This run uses the ASAP7 PDK with modified .lib files. The gates' delay, capacitance and power values were changed, so the results differ from those of the original ASAP7. The other PDK files (.lef, .gds, wire RC) are unchanged.

<file path="src/rtl/bcd_conv_sched_if.sv">
// bcd_conv_sched_if: request handshakes, result pulse and per-channel hold buses of the shared BCD converter
interface bcd_conv_sched_if #(parameter int W = 16, parameter int DIGITS = 5);
  logic                req0_valid, req0_ready, req1_valid, req1_ready;
  logic [W-1:0]        req0_bin, req1_bin;
  logic                busy, res_valid, res_ch;
  logic [4*DIGITS-1:0] res_bcd, hold0_bcd, hold1_bcd;
  modport master (
    output req0_valid, req0_bin, req1_valid, req1_bin,
    input  req0_ready, req1_ready, busy, res_valid, res_ch, res_bcd, hold0_bcd, hold1_bcd
  );
  modport slave (
    input  req0_valid, req0_bin, req1_valid, req1_bin,
    output req0_ready, req1_ready, busy, res_valid, res_ch, res_bcd, hold0_bcd, hold1_bcd
  );
endinterface

</file>
<file path="src/rtl/bcd_conv_sched.sv">
// bcd_conv_sched: round-robin shared serial shift-add-3 binary-to-BCD engine for two requesters.
// Optional LEADING_ZERO_BLANK_EN replaces leading zero digits (never digit0) with 4'hF.
module bcd_conv_sched #(
  parameter int W      = 16,
  parameter int DIGITS = 5
) (
  input logic             clk,
  input logic             rst,
  bcd_conv_sched_if.slave bus
);
  localparam int IW = W > 1 ? $clog2(W) : 1;
  localparam int BW = 4 * DIGITS;
  typedef enum logic [1:0] {IDLE, SHIFT, DONE} state_t;
  state_t          state_q, state_d;
  logic            last_q, last_d, ch_q, ch_d, res_valid_q, res_valid_d, res_ch_q, res_ch_d;
  logic [W-1:0]    bin_q, bin_d;
  logic [IW-1:0]   iter_q, iter_d;
  logic [BW-1:0]   acc_q, acc_d, res_q, res_d, hold0_q, hold0_d, hold1_q, hold1_d, adj, fmt;
  logic            grant, hs;
  always_comb begin
    for (int k = 0; k < DIGITS; k++)
      adj[4*k+:4] = acc_q[4*k+:4] > 4'd4 ? acc_q[4*k+:4] + 4'd3 : acc_q[4*k+:4];
  end
`ifdef LEADING_ZERO_BLANK_EN
  logic lead;
  // Walk down from the top digit; blanking stops at the first nonzero digit.
  always_comb begin
    fmt  = acc_q;
    lead = 1'b1;
    for (int k = DIGITS - 1; k > 0; k--) begin
      lead = lead & (acc_q[4*k+:4] == 4'd0);
      if (lead) fmt[4*k+:4] = 4'hF;
    end
  end
`else
  assign fmt = acc_q;
`endif
  assign grant          = bus.req0_valid & bus.req1_valid ? ~last_q : bus.req1_valid;
  assign hs             = (state_q == IDLE) & (bus.req0_valid | bus.req1_valid);
  assign bus.req0_ready = hs & ~grant;
  assign bus.req1_ready = hs & grant;
  assign bus.busy       = state_q != IDLE;
  assign bus.res_valid  = res_valid_q;
  assign bus.res_ch     = res_ch_q;
  assign bus.res_bcd    = res_q;
  assign bus.hold0_bcd  = hold0_q;
  assign bus.hold1_bcd  = hold1_q;
  always_comb begin
    state_d     = state_q;
    last_d      = last_q;
    ch_d        = ch_q;
    bin_d       = bin_q;
    acc_d       = acc_q;
    iter_d      = iter_q;
    res_valid_d = 1'b0;
    res_ch_d    = res_ch_q;
    res_d       = res_q;
    hold0_d     = hold0_q;
    hold1_d     = hold1_q;
    case (state_q)
      IDLE: if (hs) begin
        bin_d   = grant ? bus.req1_bin : bus.req0_bin;
        acc_d   = '0;
        last_d  = grant;
        ch_d    = grant;
        iter_d  = '0;
        state_d = SHIFT;
      end
      SHIFT: begin
        acc_d   = {adj[BW-2:0], bin_q[W-1]};
        bin_d   = bin_q << 1;
        iter_d  = iter_q + IW'(1);
        state_d = iter_q == IW'(W - 1) ? DONE : SHIFT;
      end
      DONE: begin
        res_valid_d = 1'b1;
        res_ch_d    = ch_q;
        res_d       = fmt;
        hold0_d     = ch_q ? hold0_q : fmt;
        hold1_d     = ch_q ? fmt : hold1_q;
        state_d     = IDLE;
      end
      default: state_d = IDLE;
    endcase
  end
  always_ff @(posedge clk) begin
    if (rst) begin
      state_q     <= IDLE;
      last_q      <= 1'b1;
      ch_q        <= 1'b0;
      bin_q       <= '0;
      acc_q       <= '0;
      iter_q      <= '0;
      res_valid_q <= 1'b0;
      res_ch_q    <= 1'b0;
      res_q       <= '0;
      hold0_q     <= '0;
      hold1_q     <= '0;
    end else begin
      state_q     <= state_d;
      last_q      <= last_d;
      ch_q        <= ch_d;
      bin_q       <= bin_d;
      acc_q       <= acc_d;
      iter_q      <= iter_d;
      res_valid_q <= res_valid_d;
      res_ch_q    <= res_ch_d;
      res_q       <= res_d;
      hold0_q     <= hold0_d;
      hold1_q     <= hold1_d;
    end
  end
endmodule

</file>
<file path="src/flat_wrapper.sv">
// flat-port wrapper written by rule: the top's interface ports become plain ports
module bcd_conv_sched_flat 
#(
  parameter int W      = 16,
  parameter int DIGITS = 5
)
  (clk, rst, bus_req0_valid, bus_req0_bin, bus_req1_valid, bus_req1_bin, bus_req0_ready, bus_req1_ready, bus_busy, bus_res_valid, bus_res_ch, bus_res_bcd, bus_hold0_bcd, bus_hold1_bcd);
  bcd_conv_sched_if #(.W(W), .DIGITS(DIGITS)) bus_i ();
  input logic clk;
  input logic rst;
  input wire logic [$bits(bus_i.req0_valid)-1:0] bus_req0_valid;
  input wire logic [$bits(bus_i.req0_bin)-1:0] bus_req0_bin;
  input wire logic [$bits(bus_i.req1_valid)-1:0] bus_req1_valid;
  input wire logic [$bits(bus_i.req1_bin)-1:0] bus_req1_bin;
  output wire logic [$bits(bus_i.req0_ready)-1:0] bus_req0_ready;
  output wire logic [$bits(bus_i.req1_ready)-1:0] bus_req1_ready;
  output wire logic [$bits(bus_i.busy)-1:0] bus_busy;
  output wire logic [$bits(bus_i.res_valid)-1:0] bus_res_valid;
  output wire logic [$bits(bus_i.res_ch)-1:0] bus_res_ch;
  output wire logic [$bits(bus_i.res_bcd)-1:0] bus_res_bcd;
  output wire logic [$bits(bus_i.hold0_bcd)-1:0] bus_hold0_bcd;
  output wire logic [$bits(bus_i.hold1_bcd)-1:0] bus_hold1_bcd;
  assign bus_i.req0_valid = bus_req0_valid;
  assign bus_i.req0_bin = bus_req0_bin;
  assign bus_i.req1_valid = bus_req1_valid;
  assign bus_i.req1_bin = bus_req1_bin;
  assign bus_req0_ready = bus_i.req0_ready;
  assign bus_req1_ready = bus_i.req1_ready;
  assign bus_busy = bus_i.busy;
  assign bus_res_valid = bus_i.res_valid;
  assign bus_res_ch = bus_i.res_ch;
  assign bus_res_bcd = bus_i.res_bcd;
  assign bus_hold0_bcd = bus_i.hold0_bcd;
  assign bus_hold1_bcd = bus_i.hold1_bcd;
  bcd_conv_sched #(.W(W), .DIGITS(DIGITS)) u_core (.clk(clk), .rst(rst), .bus(bus_i));
endmodule
</file>
<file path="config.mk">
export PLATFORM = asap7
export DESIGN_NAME = bcd_conv_sched_flat
export DESIGN_NICKNAME = d
export VERILOG_FILES = /design/src/rtl/bcd_conv_sched_if.sv /design/src/rtl/bcd_conv_sched.sv /design/src/flat_wrapper.sv
export SDC_FILE = /design/constraint.sdc
export NUM_CORES = 1
export LEC_CHECK = 0
export BUFFER_PORTS_ARGS = -buffer_cell BUFx2_ASAP7_75t_R
export CORE_MARGIN = 1.2
export CORE_UTILIZATION = 57
export CORNER = TC
export DETAILED_ROUTE_END_ITERATION = 6
export PLACE_DENSITY = 0.9
export SLEW_MARGIN = 20
export SYNTH_ARGS = -nofsm -noshare
export SYNTH_HDL_FRONTEND = slang
export SYNTH_SLANG_ARGS = --single-unit
export TC_NLDM_LIB_FILES = /design/modified/asap7sc7p5t_AO_RVT_TT_nldm_211120.lib /design/modified/asap7sc7p5t_INVBUF_RVT_TT_nldm_220122.lib /design/modified/asap7sc7p5t_OA_RVT_TT_nldm_211120.lib /design/modified/asap7sc7p5t_SIMPLE_RVT_TT_nldm_211120.lib /design/modified/asap7sc7p5t_SEQ_RVT_TT_nldm_220123.lib
</file>
<file path="constraint.sdc">
# times in ps, capacitances in fF
create_clock -name clk -period 526 [get_ports clk]
set_clock_uncertainty 10 [all_clocks]
set_input_delay 78.9 -clock clk [delete_from_list [all_inputs] [get_ports clk]]
set_output_delay 78.9 -clock clk [all_outputs]
set_load 3 [all_outputs]
</file>
<file path="asap7_excerpts/config.mk">
# Some lines of asap7/config.mk
# A value set with ?= is a default, which the design's own settings replace.
export DONT_USE_CELLS          = *x1p*_ASAP7* *xp*_ASAP7*
export DONT_USE_CELLS          += SDF* ICG*
export MIN_ROUTING_LAYER       ?= M2
export MIN_CLK_ROUTING_LAYER   ?= M4
export MAX_ROUTING_LAYER       ?= M7
</file>
<file path="asap7_excerpts/tech.lef">
# Some lines of asap7/lef/asap7_tech_1x_201209.lef
LAYER M2
  TYPE ROUTING ;
  DIRECTION HORIZONTAL ;
  WIDTH 0.018 ;
  PITCH 0.045 0.036 ;
END M2
LAYER M3
  TYPE ROUTING ;
  DIRECTION VERTICAL ;
  PITCH 0.036 ;
  WIDTH 0.018 ;
END M3
LAYER M4
  TYPE ROUTING ;
  DIRECTION HORIZONTAL ;
  PITCH 0.048 ;
  WIDTH 0.024 ;
END M4
LAYER M5
  TYPE ROUTING ;
  DIRECTION VERTICAL ;
  PITCH 0.048 ;
  WIDTH 0.024 ;
END M5
LAYER M6
  TYPE ROUTING ;
  DIRECTION HORIZONTAL ;
  PITCH 0.064 ;
  WIDTH 0.032 ;
END M6
LAYER M7
  TYPE ROUTING ;
  DIRECTION VERTICAL ;
  PITCH 0.064 ;
  WIDTH 0.032 ;
  TYPE ROUTING ;
  DIRECTION VERTICAL ;
END M7
# Some lines of asap7/lef/asap7sc7p5t_28_R_1x_220121a.lef
SITE asap7sc7p5t
  CLASS CORE ;
  SIZE 0.054 BY 0.270 ;
END asap7sc7p5t
</file>
<file path="asap7_excerpts/setRC.tcl">
# Some lines of asap7/setRC.tcl
# Resistance in kohm and capacitance in fF, per um of wire. Final timing uses extracted values instead.
set_layer_rc -layer M2 -resistance 4.62311E-02 -capacitance 1.84542E-01
set_layer_rc -layer M3 -resistance 3.63251E-02 -capacitance 1.53955E-01
set_layer_rc -layer M4 -resistance 2.03083E-02 -capacitance 1.89434E-01
set_layer_rc -layer M5 -resistance 1.93005E-02 -capacitance 1.71593E-01
set_layer_rc -layer M6 -resistance 1.18619E-02 -capacitance 1.76146E-01
set_layer_rc -layer M7 -resistance 1.25311E-02 -capacitance 1.47030E-01
set_wire_rc -signal -resistance 3.23151E-02 -capacitance 1.73323E-01
set_wire_rc -clock -resistance 5.13971E-02 -capacitance 1.44549E-01
</file>
<file path="asap7_excerpts/modified/cells.lib">
/* modified .lib (not the original values) */
/* An excerpt, not the whole library; the values are the modified ones that the flow read. It holds,
   for a selection of cell families, the type with the most total area after synthesis of run 1.
   Some cells of the worst setup path after layout of run 1 are included. Delay tables are given for
   some arcs of that path, cut to the rows and columns near its slews and loads. Further tables are
   examples, with their first few index points only. Units and nominal conditions, the same in each
   file, are given once. Other cells, attributes and tables are omitted. */
/* /design/modified/asap7sc7p5t_AO_RVT_TT_nldm_211120.lib (modified) */
library (asap7sc7p5t_AO_RVT_TT_nldm_211120) {
  delay_model : table_lookup;
  capacitive_load_unit (1,ff);
  leakage_power_unit : "1pW";
  time_unit : "1ps";
  voltage_unit : "1V";
  nom_voltage : 0.7;
  lu_table_template (delay_template_7x7_x1) {
    variable_1 : input_net_transition;
    variable_2 : total_output_net_capacitance;
  }
  cell (AO21x1_ASAP7_75t_R) {
    area : 0.08748;
    leakage_power () {
      value : 52.1732;
    }
    pin (Y) {
      direction : output;
      function : "(A1 * A2) + (B)";
      timing () {
        related_pin : "A1";
        timing_sense : positive_unate;
        timing_type : combinational;
        cell_rise (delay_template_7x7_x1) {
          index_1 ("5, 10");
          index_2 ("0.72, 1.44");
          values ( \
            "22.2136, 26.5736", \
            "23.6896, 28.0475" \
          );
        }
      }
    }
    pin (A1) {
      direction : input;
      capacitance : 0.511543;
      rise_capacitance : 0.511543;
      fall_capacitance : 0.503681;
    }
    pin (A2) {
      direction : input;
      capacitance : 0.524418;
      rise_capacitance : 0.524418;
      fall_capacitance : 0.524041;
    }
    pin (B) {
      direction : input;
      capacitance : 0.525078;
      rise_capacitance : 0.519349;
      fall_capacitance : 0.525078;
    }
  }
}
/* /design/modified/asap7sc7p5t_INVBUF_RVT_TT_nldm_220122.lib (modified) */
library (asap7sc7p5t_INVBUF_RVT_TT_nldm_211120) {
  lu_table_template (delay_template_7x7_x1) {
    variable_1 : input_net_transition;
    variable_2 : total_output_net_capacitance;
  }
  power_lut_template (power_template_7x7_x1) {
    variable_1 : input_transition_time;
    variable_2 : total_output_net_capacitance;
  }
  cell (BUFx2_ASAP7_75t_R) {
    area : 0.0729;
    leakage_power () {
      value : 83.2199;
    }
    pin (Y) {
      direction : output;
      function : "A";
      internal_power () {
        related_pin : "A";
        rise_power (power_template_7x7_x1) {
          index_1 ("5, 10, 20");
          index_2 ("1.44, 2.88");
          values ( \
            "0.198124, 0.207599", \
            "0.193969, 0.202657", \
            "0.18532, 0.190866" \
          );
        }
      }
    }
    pin (A) {
      direction : input;
      capacitance : 0.42208;
      rise_capacitance : 0.42208;
      fall_capacitance : 0.422042;
    }
  }
  cell (BUFx3_ASAP7_75t_R) {
    area : 0.08748;
    pin (Y) {
      direction : output;
      function : "A";
      timing () {
        related_pin : "A";
        timing_sense : positive_unate;
        timing_type : combinational;
        cell_fall (delay_template_7x7_x1) {
          index_1 ("40, 80");
          index_2 ("1.44, 2.88, 5.76");
          values ( \
            "55.0458, 59.5873, 67.1149", \
            "71.7639, 76.6498, 84.6165" \
          );
        }
      }
    }
    pin (A) {
      direction : input;
      capacitance : 0.497376;
      rise_capacitance : 0.497376;
      fall_capacitance : 0.497357;
    }
  }
  cell (INVx1_ASAP7_75t_R) {
    area : 0.04374;
    leakage_power () {
      value : 39.3923;
    }
    pin (Y) {
      direction : output;
      function : "!A";
      timing () {
        related_pin : "A";
        timing_sense : negative_unate;
        timing_type : combinational;
        cell_rise (delay_template_7x7_x1) {
          index_1 ("5, 10");
          index_2 ("0.72, 1.44");
          values ( \
            "10.0844, 14.3682", \
            "12.7011, 16.9592" \
          );
        }
      }
    }
    pin (A) {
      direction : input;
      capacitance : 0.43395;
      rise_capacitance : 0.43395;
      fall_capacitance : 0.433753;
    }
  }
}
/* /design/modified/asap7sc7p5t_OA_RVT_TT_nldm_211120.lib (modified) */
library (asap7sc7p5t_OA_RVT_TT_nldm_211120) {
  lu_table_template (delay_template_7x7_x1) {
    variable_1 : input_net_transition;
    variable_2 : total_output_net_capacitance;
  }
  power_lut_template (power_template_7x7_x1) {
    variable_1 : input_transition_time;
    variable_2 : total_output_net_capacitance;
  }
  cell (OA211x2_ASAP7_75t_R) {
    area : 0.11664;
    leakage_power () {
      value : 95.0676;
    }
    pin (Y) {
      direction : output;
      function : "(A1 * B * C) + (A2 * B * C)";
      timing () {
        related_pin : "A1";
        timing_sense : positive_unate;
        timing_type : combinational;
        cell_rise (delay_template_7x7_x1) {
          index_1 ("5, 10, 20");
          index_2 ("1.44, 2.88, 5.76");
          values ( \
            "31.78, 36.8377, 45.2819", \
            "33.4822, 38.5461, 46.9804", \
            "37.2211, 42.2668, 50.6761" \
          );
        }
      }
      internal_power () {
        related_pin : "C";
        when : "(!A1 * A2 * B)";
        rise_power (power_template_7x7_x1) {
          index_1 ("5, 10");
          index_2 ("1.44, 2.88");
          values ( \
            "0.204345, 0.211057", \
            "0.202205, 0.209068" \
          );
        }
      }
    }
    pin (A1) {
      direction : input;
      capacitance : 0.366069;
      rise_capacitance : 0.362342;
      fall_capacitance : 0.366069;
    }
    pin (A2) {
      direction : input;
      capacitance : 0.387681;
      rise_capacitance : 0.387488;
      fall_capacitance : 0.387681;
    }
    pin (B) {
      direction : input;
      capacitance : 0.295359;
      rise_capacitance : 0.295359;
      fall_capacitance : 0.290662;
    }
    pin (C) {
      direction : input;
      capacitance : 0.303341;
      rise_capacitance : 0.303341;
      fall_capacitance : 0.296892;
    }
  }
}
/* /design/modified/asap7sc7p5t_SIMPLE_RVT_TT_nldm_211120.lib (modified) */
library (asap7sc7p5t_SIMPLE_RVT_TT_nldm_211120) {
  lu_table_template (delay_template_7x7_x1) {
    variable_1 : input_net_transition;
    variable_2 : total_output_net_capacitance;
  }
  cell (AND4x1_ASAP7_75t_R) {
    area : 0.10206;
    leakage_power () {
      value : 41.4575;
    }
    pin (Y) {
      direction : output;
      function : "(A * B * C * D)";
      timing () {
        related_pin : "A";
        timing_sense : positive_unate;
        timing_type : combinational;
        cell_rise (delay_template_7x7_x1) {
          index_1 ("5, 10");
          index_2 ("0.72, 1.44");
          values ( \
            "34.8694, 40.331", \
            "36.3639, 41.8722" \
          );
        }
      }
    }
    pin (A) {
      direction : input;
      capacitance : 0.529212;
      rise_capacitance : 0.528182;
      fall_capacitance : 0.529212;
    }
    pin (B) {
      direction : input;
      capacitance : 0.491744;
      rise_capacitance : 0.491744;
      fall_capacitance : 0.48164;
    }
    pin (C) {
      direction : input;
      capacitance : 0.488881;
      rise_capacitance : 0.488881;
      fall_capacitance : 0.47712;
    }
    pin (D) {
      direction : input;
      capacitance : 0.505323;
      rise_capacitance : 0.505323;
      fall_capacitance : 0.493774;
    }
  }
  cell (NAND2x1_ASAP7_75t_R) {
    area : 0.08748;
    leakage_power () {
      value : 71.1637;
    }
    pin (Y) {
      direction : output;
      function : "(!A) + (!B)";
    }
    pin (A) {
      direction : input;
      capacitance : 0.901067;
      rise_capacitance : 0.901067;
      fall_capacitance : 0.868114;
    }
    pin (B) {
      direction : input;
      capacitance : 0.901201;
      rise_capacitance : 0.899847;
      fall_capacitance : 0.901201;
    }
  }
  cell (NAND2x2_ASAP7_75t_R) {
    area : 0.1458;
    pin (Y) {
      direction : output;
      function : "(!A) + (!B)";
      timing () {
        related_pin : "A";
        timing_sense : negative_unate;
        timing_type : combinational;
        cell_rise (delay_template_7x7_x1) {
          index_1 ("40, 80");
          index_2 ("2.88, 5.76, 11.52");
          values ( \
            "48.797, 61.9262, 84.3773", \
            "66.9349, 84.6234, 112.552" \
          );
        }
      }
    }
    pin (A) {
      direction : input;
      capacitance : 1.74907;
      rise_capacitance : 1.74907;
      fall_capacitance : 1.68126;
    }
    pin (B) {
      direction : input;
      capacitance : 1.85596;
      rise_capacitance : 1.85471;
      fall_capacitance : 1.85596;
    }
  }
  cell (NOR2x1_ASAP7_75t_R) {
    area : 0.08748;
    leakage_power () {
      value : 36.1076;
    }
    pin (Y) {
      direction : output;
      function : "(!A * !B)";
      timing () {
        related_pin : "A";
        timing_sense : negative_unate;
        timing_type : combinational;
        cell_fall (delay_template_7x7_x1) {
          index_1 ("40, 80");
          index_2 ("1.44, 2.88, 5.76");
          values ( \
            "45.0793, 57.5332, 77.4584", \
            "60.2874, 77.4867, 104.208" \
          );
        }
      }
    }
    pin (A) {
      direction : input;
      capacitance : 1.01137;
      rise_capacitance : 0.97338;
      fall_capacitance : 1.01137;
    }
    pin (B) {
      direction : input;
      capacitance : 1.02735;
      rise_capacitance : 1.02735;
      fall_capacitance : 1.02486;
    }
  }
  cell (OR3x1_ASAP7_75t_R) {
    area : 0.08748;
    leakage_power () {
      value : 73.102;
    }
    pin (Y) {
      direction : output;
      function : "(A) + (B) + (C)";
      timing () {
        related_pin : "A";
        timing_sense : positive_unate;
        timing_type : combinational;
        cell_rise (delay_template_7x7_x1) {
          index_1 ("5, 10");
          index_2 ("0.72, 1.44");
          values ( \
            "17.9613, 22.0927", \
            "20.2235, 24.3471" \
          );
        }
      }
    }
    pin (A) {
      direction : input;
      capacitance : 0.437717;
      rise_capacitance : 0.437717;
      fall_capacitance : 0.436165;
    }
    pin (B) {
      direction : input;
      capacitance : 0.409266;
      rise_capacitance : 0.40089;
      fall_capacitance : 0.409266;
    }
    pin (C) {
      direction : input;
      capacitance : 0.409478;
      rise_capacitance : 0.40032;
      fall_capacitance : 0.409478;
    }
  }
  cell (XNOR2x2_ASAP7_75t_R) {
    area : 0.16038;
    leakage_power () {
      value : 149.018;
    }
    pin (Y) {
      direction : output;
      function : "(A * B) + (!A * !B)";
      timing () {
        related_pin : "A";
        timing_sense : positive_unate;
        timing_type : combinational;
        when : "B";
        cell_rise (delay_template_7x7_x1) {
          index_1 ("5, 10, 20");
          index_2 ("1.44, 2.88");
          values ( \
            "33.0693, 38.6502", \
            "34.8129, 40.393", \
            "38.2078, 43.7695" \
          );
        }
      }
    }
    pin (A) {
      direction : input;
      capacitance : 0.778124;
      rise_capacitance : 0.774714;
      fall_capacitance : 0.778124;
    }
    pin (B) {
      direction : input;
      capacitance : 0.752278;
      rise_capacitance : 0.752278;
      fall_capacitance : 0.668616;
    }
  }
}
/* /design/modified/asap7sc7p5t_SEQ_RVT_TT_nldm_220123.lib (modified) */
library (asap7sc7p5t_SEQ_RVT_TT_nldm_220123) {
  lu_table_template (delay_template_7x7) {
    variable_1 : input_net_transition;
    variable_2 : total_output_net_capacitance;
  }
  power_lut_template (passive_power_template_7x1) {
    variable_1 : input_transition_time;
  }
  cell (DFFHQNx1_ASAP7_75t_R) {
    area : 0.2916;
    leakage_power () {
      value : 140.14;
    }
    pin (QN) {
      direction : output;
      function : "IQN";
    }
    pin (CLK) {
      direction : input;
      capacitance : 0.346557;
      rise_capacitance : 0.346361;
      fall_capacitance : 0.346557;
      internal_power () {
        when : "(!D * !QN)";
        fall_power (passive_power_template_7x1) {
          index_1 ("5, 10, 20");
          values ( \
            "0.751726, 0.747231, 0.739503" \
          );
        }
      }
    }
    pin (D) {
      direction : input;
      capacitance : 0.40794;
      rise_capacitance : 0.40794;
      fall_capacitance : 0.405665;
    }
    ff (IQN,IQNN) {
      clocked_on : "CLK";
      next_state : "!D";
    }
  }
  cell (DFFHQNx2_ASAP7_75t_R) {
    area : 0.30618;
    pin (QN) {
      direction : output;
      function : "IQN";
      timing () {
        related_pin : "CLK";
        timing_sense : non_unate;
        timing_type : rising_edge;
        cell_fall (delay_template_7x7) {
          index_1 ("20, 40, 80");
          index_2 ("1.44, 2.88");
          values ( \
            "88.6889, 97.3141", \
            "96.7906, 105.406", \
            "107.959, 116.582" \
          );
        }
      }
    }
    pin (CLK) {
      direction : input;
      capacitance : 0.346647;
      rise_capacitance : 0.346647;
      fall_capacitance : 0.346397;
    }
    pin (D) {
      direction : input;
      capacitance : 0.408091;
      rise_capacitance : 0.408091;
      fall_capacitance : 0.405788;
    }
    ff (IQN,IQNN) {
      clocked_on : "CLK";
      next_state : "!D";
    }
  }
}
</file>
Results with the modified .lib:
# Yosys cells after proc, flatten, opt, wreduce, memory -nomap -nowiden
# Index checks and enable logic that the tools add are counted.
[word_totals]
ff_bits = 106
wordCells = 58
[classes]
add_sub_neg = 6
n_lt_le_gt_ge = 5
eq_ne = 4
mux = 17
bitwise_logic = 8
n_reduce_logical = 7
[op_table]
columns = ["cell", "n"]
rows = [
  ["one-hot mux 20 bit (2 select lines)", 1],
  ["two-way mux 16 bit", 2],
  ["one-hot mux 16 bit (2 select lines)", 1],
  ["> comparator 4 x 3 -> 1 bit (second input constant)", 5],
  ["two-way mux 20 bit", 1],
  ["two-way mux 4 bit", 5],
  ["adder 4 x 2 -> 4 bit (second input constant)", 4],
  ["one-hot mux 4 bit (2 select lines)", 1],
  ["AND reduction 2 bit", 4],
  ["adder 4 x 1 -> 4 bit (second input constant)", 1],
  ["bitwise AND 1 bit", 4],
  ["equality test 4 bit (second input constant)", 1],
  ["two-way mux 2 bit", 2],
  ["one-hot mux 2 bit (2 select lines)", 1],
  ["nonzero test 2 bit", 2],
  ["adder 3 x 2 -> 3 bit (second input constant)", 1],
  ["two-way mux 3 bit", 1],
  ["NOT 1 bit", 3],
  ["equality test 2 x 1 -> 1 bit (second input constant)", 1],
  ["equality test 2 bit (second input constant)", 1],
  ["logical NOT 2 bit", 1],
  ["two-way mux 1 bit", 2],
  ["inequality test 2 x 1 -> 1 bit (second input constant)", 1],
  ["OR 1 bit", 1],
]

# Logic depth before layout (Yosys ltp)
# Gate-level depths: netlist of run 1.
[logic_depth]
word_depth = 5
mapped_depth = 7
mapped_depth_nobuf = 4

# Worst setup path after synthesis of run 1
# OpenSTA, ideal clock, no wires.
[synth_timing]
path_type = "register to register"
from = "reg u_core.state_q[1]"
to = "reg u_core.hold1_q[7], in the netlist u_core.bus.hold1_bcd[7]"
t_arrival_ps = 377.0
slack_ps = 110.3
path_stages_with_launch = 8
synth_period_minus_slack_ps = 415.7
cell_sequence = "DFFHQNx1 BUFx6f OR3x1 BUFx6f BUFx12f NAND2x1 OA211x2 BUFx6f"
[synth_via]
elab_chain_cells = 2
[synth_lines]
columns = ["element", "line", "rtl"]
rows = [
  ["from (decl)", "bcd_conv_sched.sv:14", "state_t state_q, state_d;"],
  ["from (signal assigned)", "bcd_conv_sched.sv:100", "state_q <= state_d;"],
  ["equality test 2 bit", "bcd_conv_sched.sv:60", "case (state_q)"],
  ["AND reduction 2 bit (no line)", "-", ""],
  ["to (signal assigned)", "bcd_conv_sched.sv:110", "hold1_q <= hold1_d;"],
  ["to (decl)", "bcd_conv_sched.sv:18", "logic [BW-1:0] acc_q, acc_d, res_q, res_d, hold0_q, hold0_d, hold1_q, hold1_d, adj, fmt;"],
]
# No other way between the ends.
# A chain may end at the register's enable or synchronous reset.

# Final worst setup path of run 1
[layout_timing]
from = "reg u_core.state_q[1]"
to = "out bus_req1_ready"
[layout_via]
elab_chain_cells = 3
[layout_lines]
columns = ["element", "line", "rtl"]
rows = [
  ["logical NOT 2 bit", "bcd_conv_sched.sv:39", "assign hs = (state_q == IDLE) & (bus.req0_valid | bus.req1_valid);"],
  ["bitwise AND 1 bit", "bcd_conv_sched.sv:39", ""],
  ["bitwise AND 1 bit", "bcd_conv_sched.sv:41", "assign bus.req1_ready = hs & grant;"],
  ["to (decl)", "flat_wrapper.sv:16", "output wire logic [$bits(bus_i.req1_ready)-1:0] bus_req1_ready;"],
]
# No other way between the ends.

# Cells and area after synthesis of run 1, for the excerpt's cell types
[synth_cells_by_type]
columns = ["cell_type", "n", "area_um2"]
rows = [
  ["DFFHQNx1", 106, 30.910],
  ["OA211x2", 87, 10.148],
  ["BUFx2", 73, 5.322],
  ["NAND2x1", 53, 4.636],
  ["INVx1", 95, 4.155],
  ["AO21x1", 44, 3.849],
  ["BUFx3", 21, 1.837],
  ["OR3x1", 12, 1.050],
  ["AND4x1", 10, 1.021],
  ["NOR2x1", 8, 0.700],
  ["XNOR2x2", 4, 0.642],
  ["NAND2x2", 2, 0.292],
  ["types not in the excerpt (19)", 115, 15.309],
  ["all cells", 630, 79.869],
]

# Cell delays on the worst setup path of the routed design of run 1
# With extracted wires. A load is pins plus wire; the timer also models wire resistance, so a delay can differ from the table's value at that load.
[layout_path_start]
path_type = "register to output"
launch_clock_arrival_ps = 132.6
[layout_path_arcs]
columns = ["cell_type", "arc", "edges", "input_wire_delay_ps", "in_slew_ps", "output_load_fF", "cell_delay_ps", "out_arrival_ps"]
rows = [
  ["DFFHQNx2", "CLK -> QN", "rise -> fall", 0.0, 46.8, 2.84, 106.9, 239.5],
  ["NAND2x2", "A -> Y", "fall -> rise", 0.3, 43.0, 4.38, 57.0, 296.9],
  ["NOR2x1", "A -> Y", "rise -> fall", 0.5, 63.4, 1.78, 57.5, 354.9],
  ["BUFx3", "A -> Y", "fall -> fall", 0.2, 59.2, 3.40, 69.0, 424.1],
]
[layout_capture]
t_arrival_ps = 424.6
required_time_ps = 437.1
slack_ps = 12.5

Results with the modified .lib:
==> results of run 1 <==
-- power by group --
part	internal [mW]	switching, mW	total (mW)
clock network	0.0653	0.0609	0.126
logic	0.0258	0.0201	0.0459
registers	0.317	0.00375	0.321
total	0.409	0.0847	0.493
-- what timing repair did --
item                                   4_1_cts  5_1_grt
gates cloned                                 0        0
endpoints found under the hold margin       19        0
setup endpoints to repair                    2        2
hold buffers                                17        0
pin swaps                                    3        2
setup buffers                                5        3
resized for setup                            3        2
-- cell usage after synthesis --
cell type and count:
AND2x2 5, AO221x1 3, OR3x1 12, NAND2x2 2, AOI21x1 1, OA211x2 87, AO21x1 44, INVx2 1
OA21x2 11, AND2x4 1, BUFx6f 31, NAND2x1 53, AND3x2 1, OAI21x1 5, INVx1 95, BUFx3 21
AO32x1 17, NOR2x1 8, AO22x1 2, AND3x1 4, OAI22x1 14, AO22x2 10, BUFx2 73, OR2x2 1
AOI22x1 1, XNOR2x2 4, AND4x1 10, DFFHQNx1 106, BUFx4f 1, BUFx12f 4, NOR2x2 2
-- metal layers --
metal	GRT usage (%)	vias up	wire length, µm
M2	19.4	2777	533
M6	0	0	0
M4	2.96	50	164
M7	0	-	0
M3	17.0	359	689
M1	-	2083	-
M5	2.81	0	38
-- logic make-up (layout without fill, tap and decap cells) --
logic type	count (synthesis)	count (layout)	share of synthesized area (%)
and+or+nand+nor	99	99	11.4
xor gates and xnor gates	4	4	0.803
buffers and inverters	226	246	21.4
DFF	106	106	38.7
AOI/OAI and AO/OA	195	195	27.7
-- state kept, by name, indices dropped and copies added (netlist names) --
register	count
u_core.acc_q	20
u_core.bin_q	16
u_core.bus.hold0_bcd	20
u_core.bus.hold1_bcd	20
u_core.bus.res_bcd	20
u_core.bus.res_ch	1
u_core.bus.res_valid	1
u_core.ch_q	1
u_core.iter_q	4
u_core.last_q	1
u_core.state_q	2
-- worst register-to-register path: stages (launching register included) --
cell	delay [ps]
DFFHQNx2	107
BUFx6f	56
INVx1	53
AO21x1	109
AND2x4	69
AO32x1	39
-- through the flow --
| stage | util (%) | cell area (µm²) | hold slack (ps) |
|---|---|---|---|
| after global placement | 57.2 | 78.1 | 60.9 |
| after CTS | 60.0 | 82.0 | 19.3 |
| after detailed placement | 57.2 | 78.1 | 60.5 |
| after floorplan | - | 79.9 | 58.7 |
| final | 60.3 | 82.4 | 22.6 |
| after global routing | 60.3 | 82.4 | 17.4 |
-- worst paths after layout --
| kind | from | end | cells after the start |
|---|---|---|---|
| worst max-delay path | u_core.state_q[1] | bus_req1_ready | 3 |
| worst min-delay path | bus_req0_bin[3] | u_core.bin_q[3] | 4 |
| worst max register to register | u_core.state_q[1] | u_core.acc_q[18] | 5 |
| worst min register to register | u_core.bin_q[15] | u_core.acc_q[0] | 1 |
-- area by class of cell --
cell class | instances | area [µm²]
flip-flops and latches | 106 | 31.0
repair buffers | 134 | 11.0
well taps | 86 | 2.51
fillers | 652 | 54.2
inverters | 96 | 4.23
clock inverters | 3 | 0.233
multi-input cells | 298 | 31.9
clock buffers | 13 | 1.57
==> summary.md, run 1 <==
| Metric | Value |
|---|---|
| Most frequent cells in the layout | 116 x BUFx2, 103 x DFFHQNx1, 94 x INVx1, 87 x OA211x2, 53 x NAND2x1 |
| Gr ovfl total | 0 |
| Period minus WS final | 513 ps |
| Worst path max stage delay | 107 ps |
| GRT Overall Usage | 8.63% |
| Max clock buf depth | 2 |
| First-pass GRT wire length | 2.27 mm |
| Setup TNS | 0 ps |
| Avg WL per Cell | 1.94 µm |
| # IOs | 101 |
| Drt total wl | 1.43 mm |
| Synthesized area | 79.9 µm² |
| Finished Layout Cells | 736 |
| Yosys top cell by area | DFFHQNx1 |
| Slew Limit Fails | 0 |
| Final setup vio count | 0 |
| # diodes | 0 |
| Layout Area Growth over Synthesis | 3.21% |
| DRC | 0 |
| Reg clk slew, reported paths | 50 ps |
| CP Class | reg -> out |
| Chip Width | 14.2 µm |
| Slew HR | 44.0% |
| P per Cell Area | 5980 mW/mm² |
| Placer congestion estimate | 0.572 |
| Fmax | 1950 MHz |
| Root buffer cell | BUFx4 |
| Area fraction of the dominant cell type after synthesis | 38.7% |
| Avg Cell Area, Syn | 0.127 µm² |
| First-iteration detailed-routing DRC count | 175 |
| Pre-antenna DRT Iters | 4 |
| Vias per cell | 7.16 |
| CP Launch Type | register |
| Placed cells | 695 |
| Worst Path Arrival | 425 ps |
| Share of cells above drive strength 1 | 42.9% |
| Row cnt | 43 |
| Hold Crit Class | in -> reg |
| Final nets | 681 |
| Place WS | 56.3 ps |
| Hold Fails Final Rpt | 0 |
| # clock sinks | 106 |
| CTS Buf Count | 9 |
| Critical Path End Type | output pin |
| Via count | 5269 |
| Actual slew at the worst max-slew pin | 179 ps |
| Slowest stage cell, crit path | DFFHQNx2 |
| RSZ-0062 raised after global routing | true |
| Post-DP HPWL | 1.01 mm |
| Total power | 0.493 mW |
| Yosys cell types | 31 |
| Die Span Y | 14.2 µm |
| Leakage power | 50.2 nW |
| Synth Instances | 630 |
| Commonest non-fill, non-tap cell in the layout | BUFx2 |
| DIE AREA | 203 µm² |
| VDD IR max | 0.00206 V |
| Register area share after synthesis | 38.7% |
| H-tree depth | 3 |
| Dominant cells by area after synthesis | DFFHQNx1 39%, OA211x2 13%, BUFx2 6.7% |
| FF-to-FF setup slack | 61 ps |
| Vias in the first global route | 4795 |
| Post-DRT Antenna Nets | 0 |
| Core area | 137 µm² |
| Top Family by Delay on Critical Path | simple AND/OR/NAND/NOR gates |
| WP data required | 437 ps |
| Net Count, Synth | 666 |
| Status | complete, no violations |
| Yosys reg bits | 106 |
| Yosys warns | 1 |
| Tcrit/Tclk final | 97.6% |
| Max capacitance violation total | 0 |
| CTS tree | built |
| Worst skew pair latency | 134 ps |
| Port bufs | 100 |
| CP Buf/Inv Count | 1 |
| Largest net degree at the start of global routing | 37 |
| Final WS setup | 12.5 ps |
| Critical path, cell by cell | NAND2x2 -> NOR2x1 -> BUFx3 |
| Crit-path max FO | 3 |
| Initial Util | 58.4% |
(Power assumes the default switching activity.)
==> run 2, diff against run 1 <==
--- a/config.mk
+++ b/config.mk
@@ -5,6 +5,7 @@
 export SDC_FILE = /design/constraint.sdc
 export NUM_CORES = 1
 export LEC_CHECK = 0
+export ABC_AREA = 1
 export BUFFER_PORTS_ARGS = -buffer_cell BUFx2_ASAP7_75t_R
 export CORE_MARGIN = 1.2
 export CORE_UTILIZATION = 57
Results with the modified .lib:
==> summary.md, run 2 <==
| Metric | Value |
|---|---|
| Yosys top cell by area | DFFHQNx1 |
| Yosys warns | 1 |
| Worst skew pair latency | 134 ps |
| Hold Crit Class | in -> reg |
| M3 WL post-DR | 821 µm |
| Status | complete, no violations |
| First-pass GRT wire length | 2.65 mm |
| Clock network power share | 28.2% |
| CP Launch Type | register |
| RSZ-0062 raised after global routing | false |
| Post-synth ARST share | 0% |
| DR top layer | M5 |
| Critical Path End Type | register |
| Fmax | 2000 MHz |
| Final setup vio count | 0 |
| # IOs | 101 |
| Slew Limit Fails | 0 |
| Wire length on M2 | 565 µm |
| P per Cell Area | 5850 mW/mm² |
| Pre-antenna DRT Iters | 4 |
| Sw frac | 18.4% |
| Leakage power | 50.4 nW |
| Actual slew at the worst max-slew pin | 203 ps |
| Tcrit/Tclk final | 95.2% |
| Initial Util | 59.6% |
| Slew HR | 36.7% |
| Core area | 132 µm² |
| Final Util | 69.2% |
| Area fraction of the dominant cell type after synthesis | 39.2% |
| Final nets | 798 |
| Share of cells above drive strength 1 | 29.1% |
| Dominant cells by area after synthesis | DFFHQNx1 39%, AOI21x1 9.2%, INVx1 8.4% |
| CTS Buf Count | 9 |
| Net Count, Synth | 677 |
| Post-synth top cells | 151 x INVx1, 106 x DFFHQNx1, 67 x AO21x1 |
| Commonest non-fill, non-tap cell in the layout | INVx1 |
| H-tree depth | 3 |
| Gr ovfl total | 0 |
| Yosys cell types | 32 |
| Setup TNS | 0 ps |
| Post-DRT Antenna Nets | 0 |
| DRC | 0 |
| Chip Width | 14.2 µm |
| Avg Cell Area, Syn | 0.123 µm² |
| P_sw | 0.0983 mW |
| Vias in the first global route | 5684 |
| Yosys reg bits | 106 |
| WP data required | 634 ps |
| CTS tree | built |
| Placer congestion estimate | 0.569 |
| Avg WL per Cell | 1.92 µm |
| Period minus WS final | 501 ps |
| # clock sinks | 106 |
| Synth Instances | 641 |
| DIE AREA | 200 µm² |
| Reg clk slew, reported paths | 47 ps |
| Sequential share of power | 59.7% |
| CP Class | reg -> reg |
| Register area share after synthesis | 39.2% |
| Port bufs | 100 |
| Max capacitance violation total | 0 |
| Die Span Y | 14.2 µm |
| VDD IR max | 0.00229 V |
| Top_reg_cell synth | DFFHQNx1 |
| Largest net degree at the start of global routing | 40 |
| Post-DP HPWL | 1.15 mm |
| Most frequent cells in the layout | 150 x INVx1, 145 x BUFx2, 106 x DFFHQNx1, 67 x AO21x1, 62 x AOI21x1 |
| Root buffer cell | BUFx4 |
| Crit-path max FO | 21 |
| Top-count cell post-synth | INVx1 |
| Row cnt | 42 |
| Worst Path Arrival | 609 ps |
| GRT Overall Usage | 10.2% |
| Via count | 5794 |
| Drt total wl | 1.63 mm |
| Power share of the combinational group | 12.1% |
| Max clock buf depth | 2 |
| Pint | 0.437 mW |
| Hold Fails Final Rpt | 0 |
| WL M4 | 172 µm |
| Synthesized area | 78.8 µm² |
| Vias per cell | 6.81 |
| # diodes | 0 |
| First-iteration detailed-routing DRC count | 98 |
| Layout Area Growth over Synthesis | 16.1% |
==> run 2: changes by cell type in the layout (fill, tap and decap cells not counted), sizes merged, moves of 13 or more <==
cell | previous run | this run
AND3 | 5 | 36
NAND2 | 55 | 14
AOI21 | 1 | 62
INV | 99 | 159
OA211 | 87 | 0
AOI221 | 0 | 13
AO32 | 17 | 0
OAI21 | 5 | 51
BUF | 147 | 175
AO21 | 44 | 67
==> run 2: per-layer routing <==
metal,track usage [%],vias to the layer above
M1,-,2287
M2,21.8,3063
M3,21.0,361
M4,3.23,83
M5,3.79,0
M6,0,0
M7,0,-
==> run 2: critical path, cell delays in order (launching register included) <==
cell	delay, ps
DFFHQNx1	107
BUFx6f	63
INVx3	35
AND2x2	58
INVx1	97
AO21x1	63
AO21x1	31
INVx1	14
==> run 2: final timing paths <==
kind / start / end / slack [ps] / cells after the start
worst max-delay path: u_core.state_q[1] / u_core.bus.res_bcd[6] / 25 / 7
worst min register to register: u_core.bus.hold1_bcd[5] / u_core.bus.hold1_bcd[5] / 64 / 1
worst max register to register: u_core.state_q[1] / u_core.bus.res_bcd[6] / 25 / 7
worst min-delay path: bus_req0_valid / u_core.iter_q[1] / 15 / 4
==> run 2: final cells by class <==
type	count	area [µm²]
Tap cell	84	2.45
Multi-Input combinational cell	327	36.1
Timing Repair Buffer	160	12.7
Inverter	158	7.12
Clock buffer	15	2.11
Sequential cell	106	30.9
Clock inverter	1	0.0875
Fill cell	633	40.8
==> run 2: cells by family (layout without fill, tap and decap cells) <==
group	after synthesis	in the layout	share of synthesized area, %
flops	106	106	39.2
compound gates	221	221	32.4
buf+inv	208	334	15.0
simple gates	97	97	11.5
xor+xnor	9	9	1.83
==> run 2: per-stage QoR <==
stage / hold WS [ps] / setup slack, ps / total power [mW] / area, µm² / instances
floorplan: 61.6 / 140 / 0.380 / 78.8 / 641
global placement: 63.5 / 80.3 / 0.387 / 85.3 / 785
detailed placement: 64.6 / 64.7 / 0.388 / 85.3 / 785
CTS: 9.16 / 0.218 / 0.533 / 91.3 / 850
global route: 8.71 / 0.0178 / 0.547 / 91.5 / 851
finish: 14.8 / 25.1 / 0.535 / 91.5 / 851
==> run 2: power by group through the flow <==
stage	clock network [mW]	registers (mW)	logic, mW
global placement	0	0.334	0.0533
detailed placement	0	0.334	0.0543
global route	0.159	0.320	0.0678
CTS	0.151	0.319	0.0629
floorplan	0	0.333	0.0471
finish	0.151	0.319	0.0646
==> run 2: timing repair <==
action | CTS | global route
hold endpoints to repair | 18 | 0
hold buffers | 47 | 0
resized for setup | 2 | 2
setup endpoints to repair | 3 | 4
pin swaps | 0 | 1
setup buffers | 2 | 2
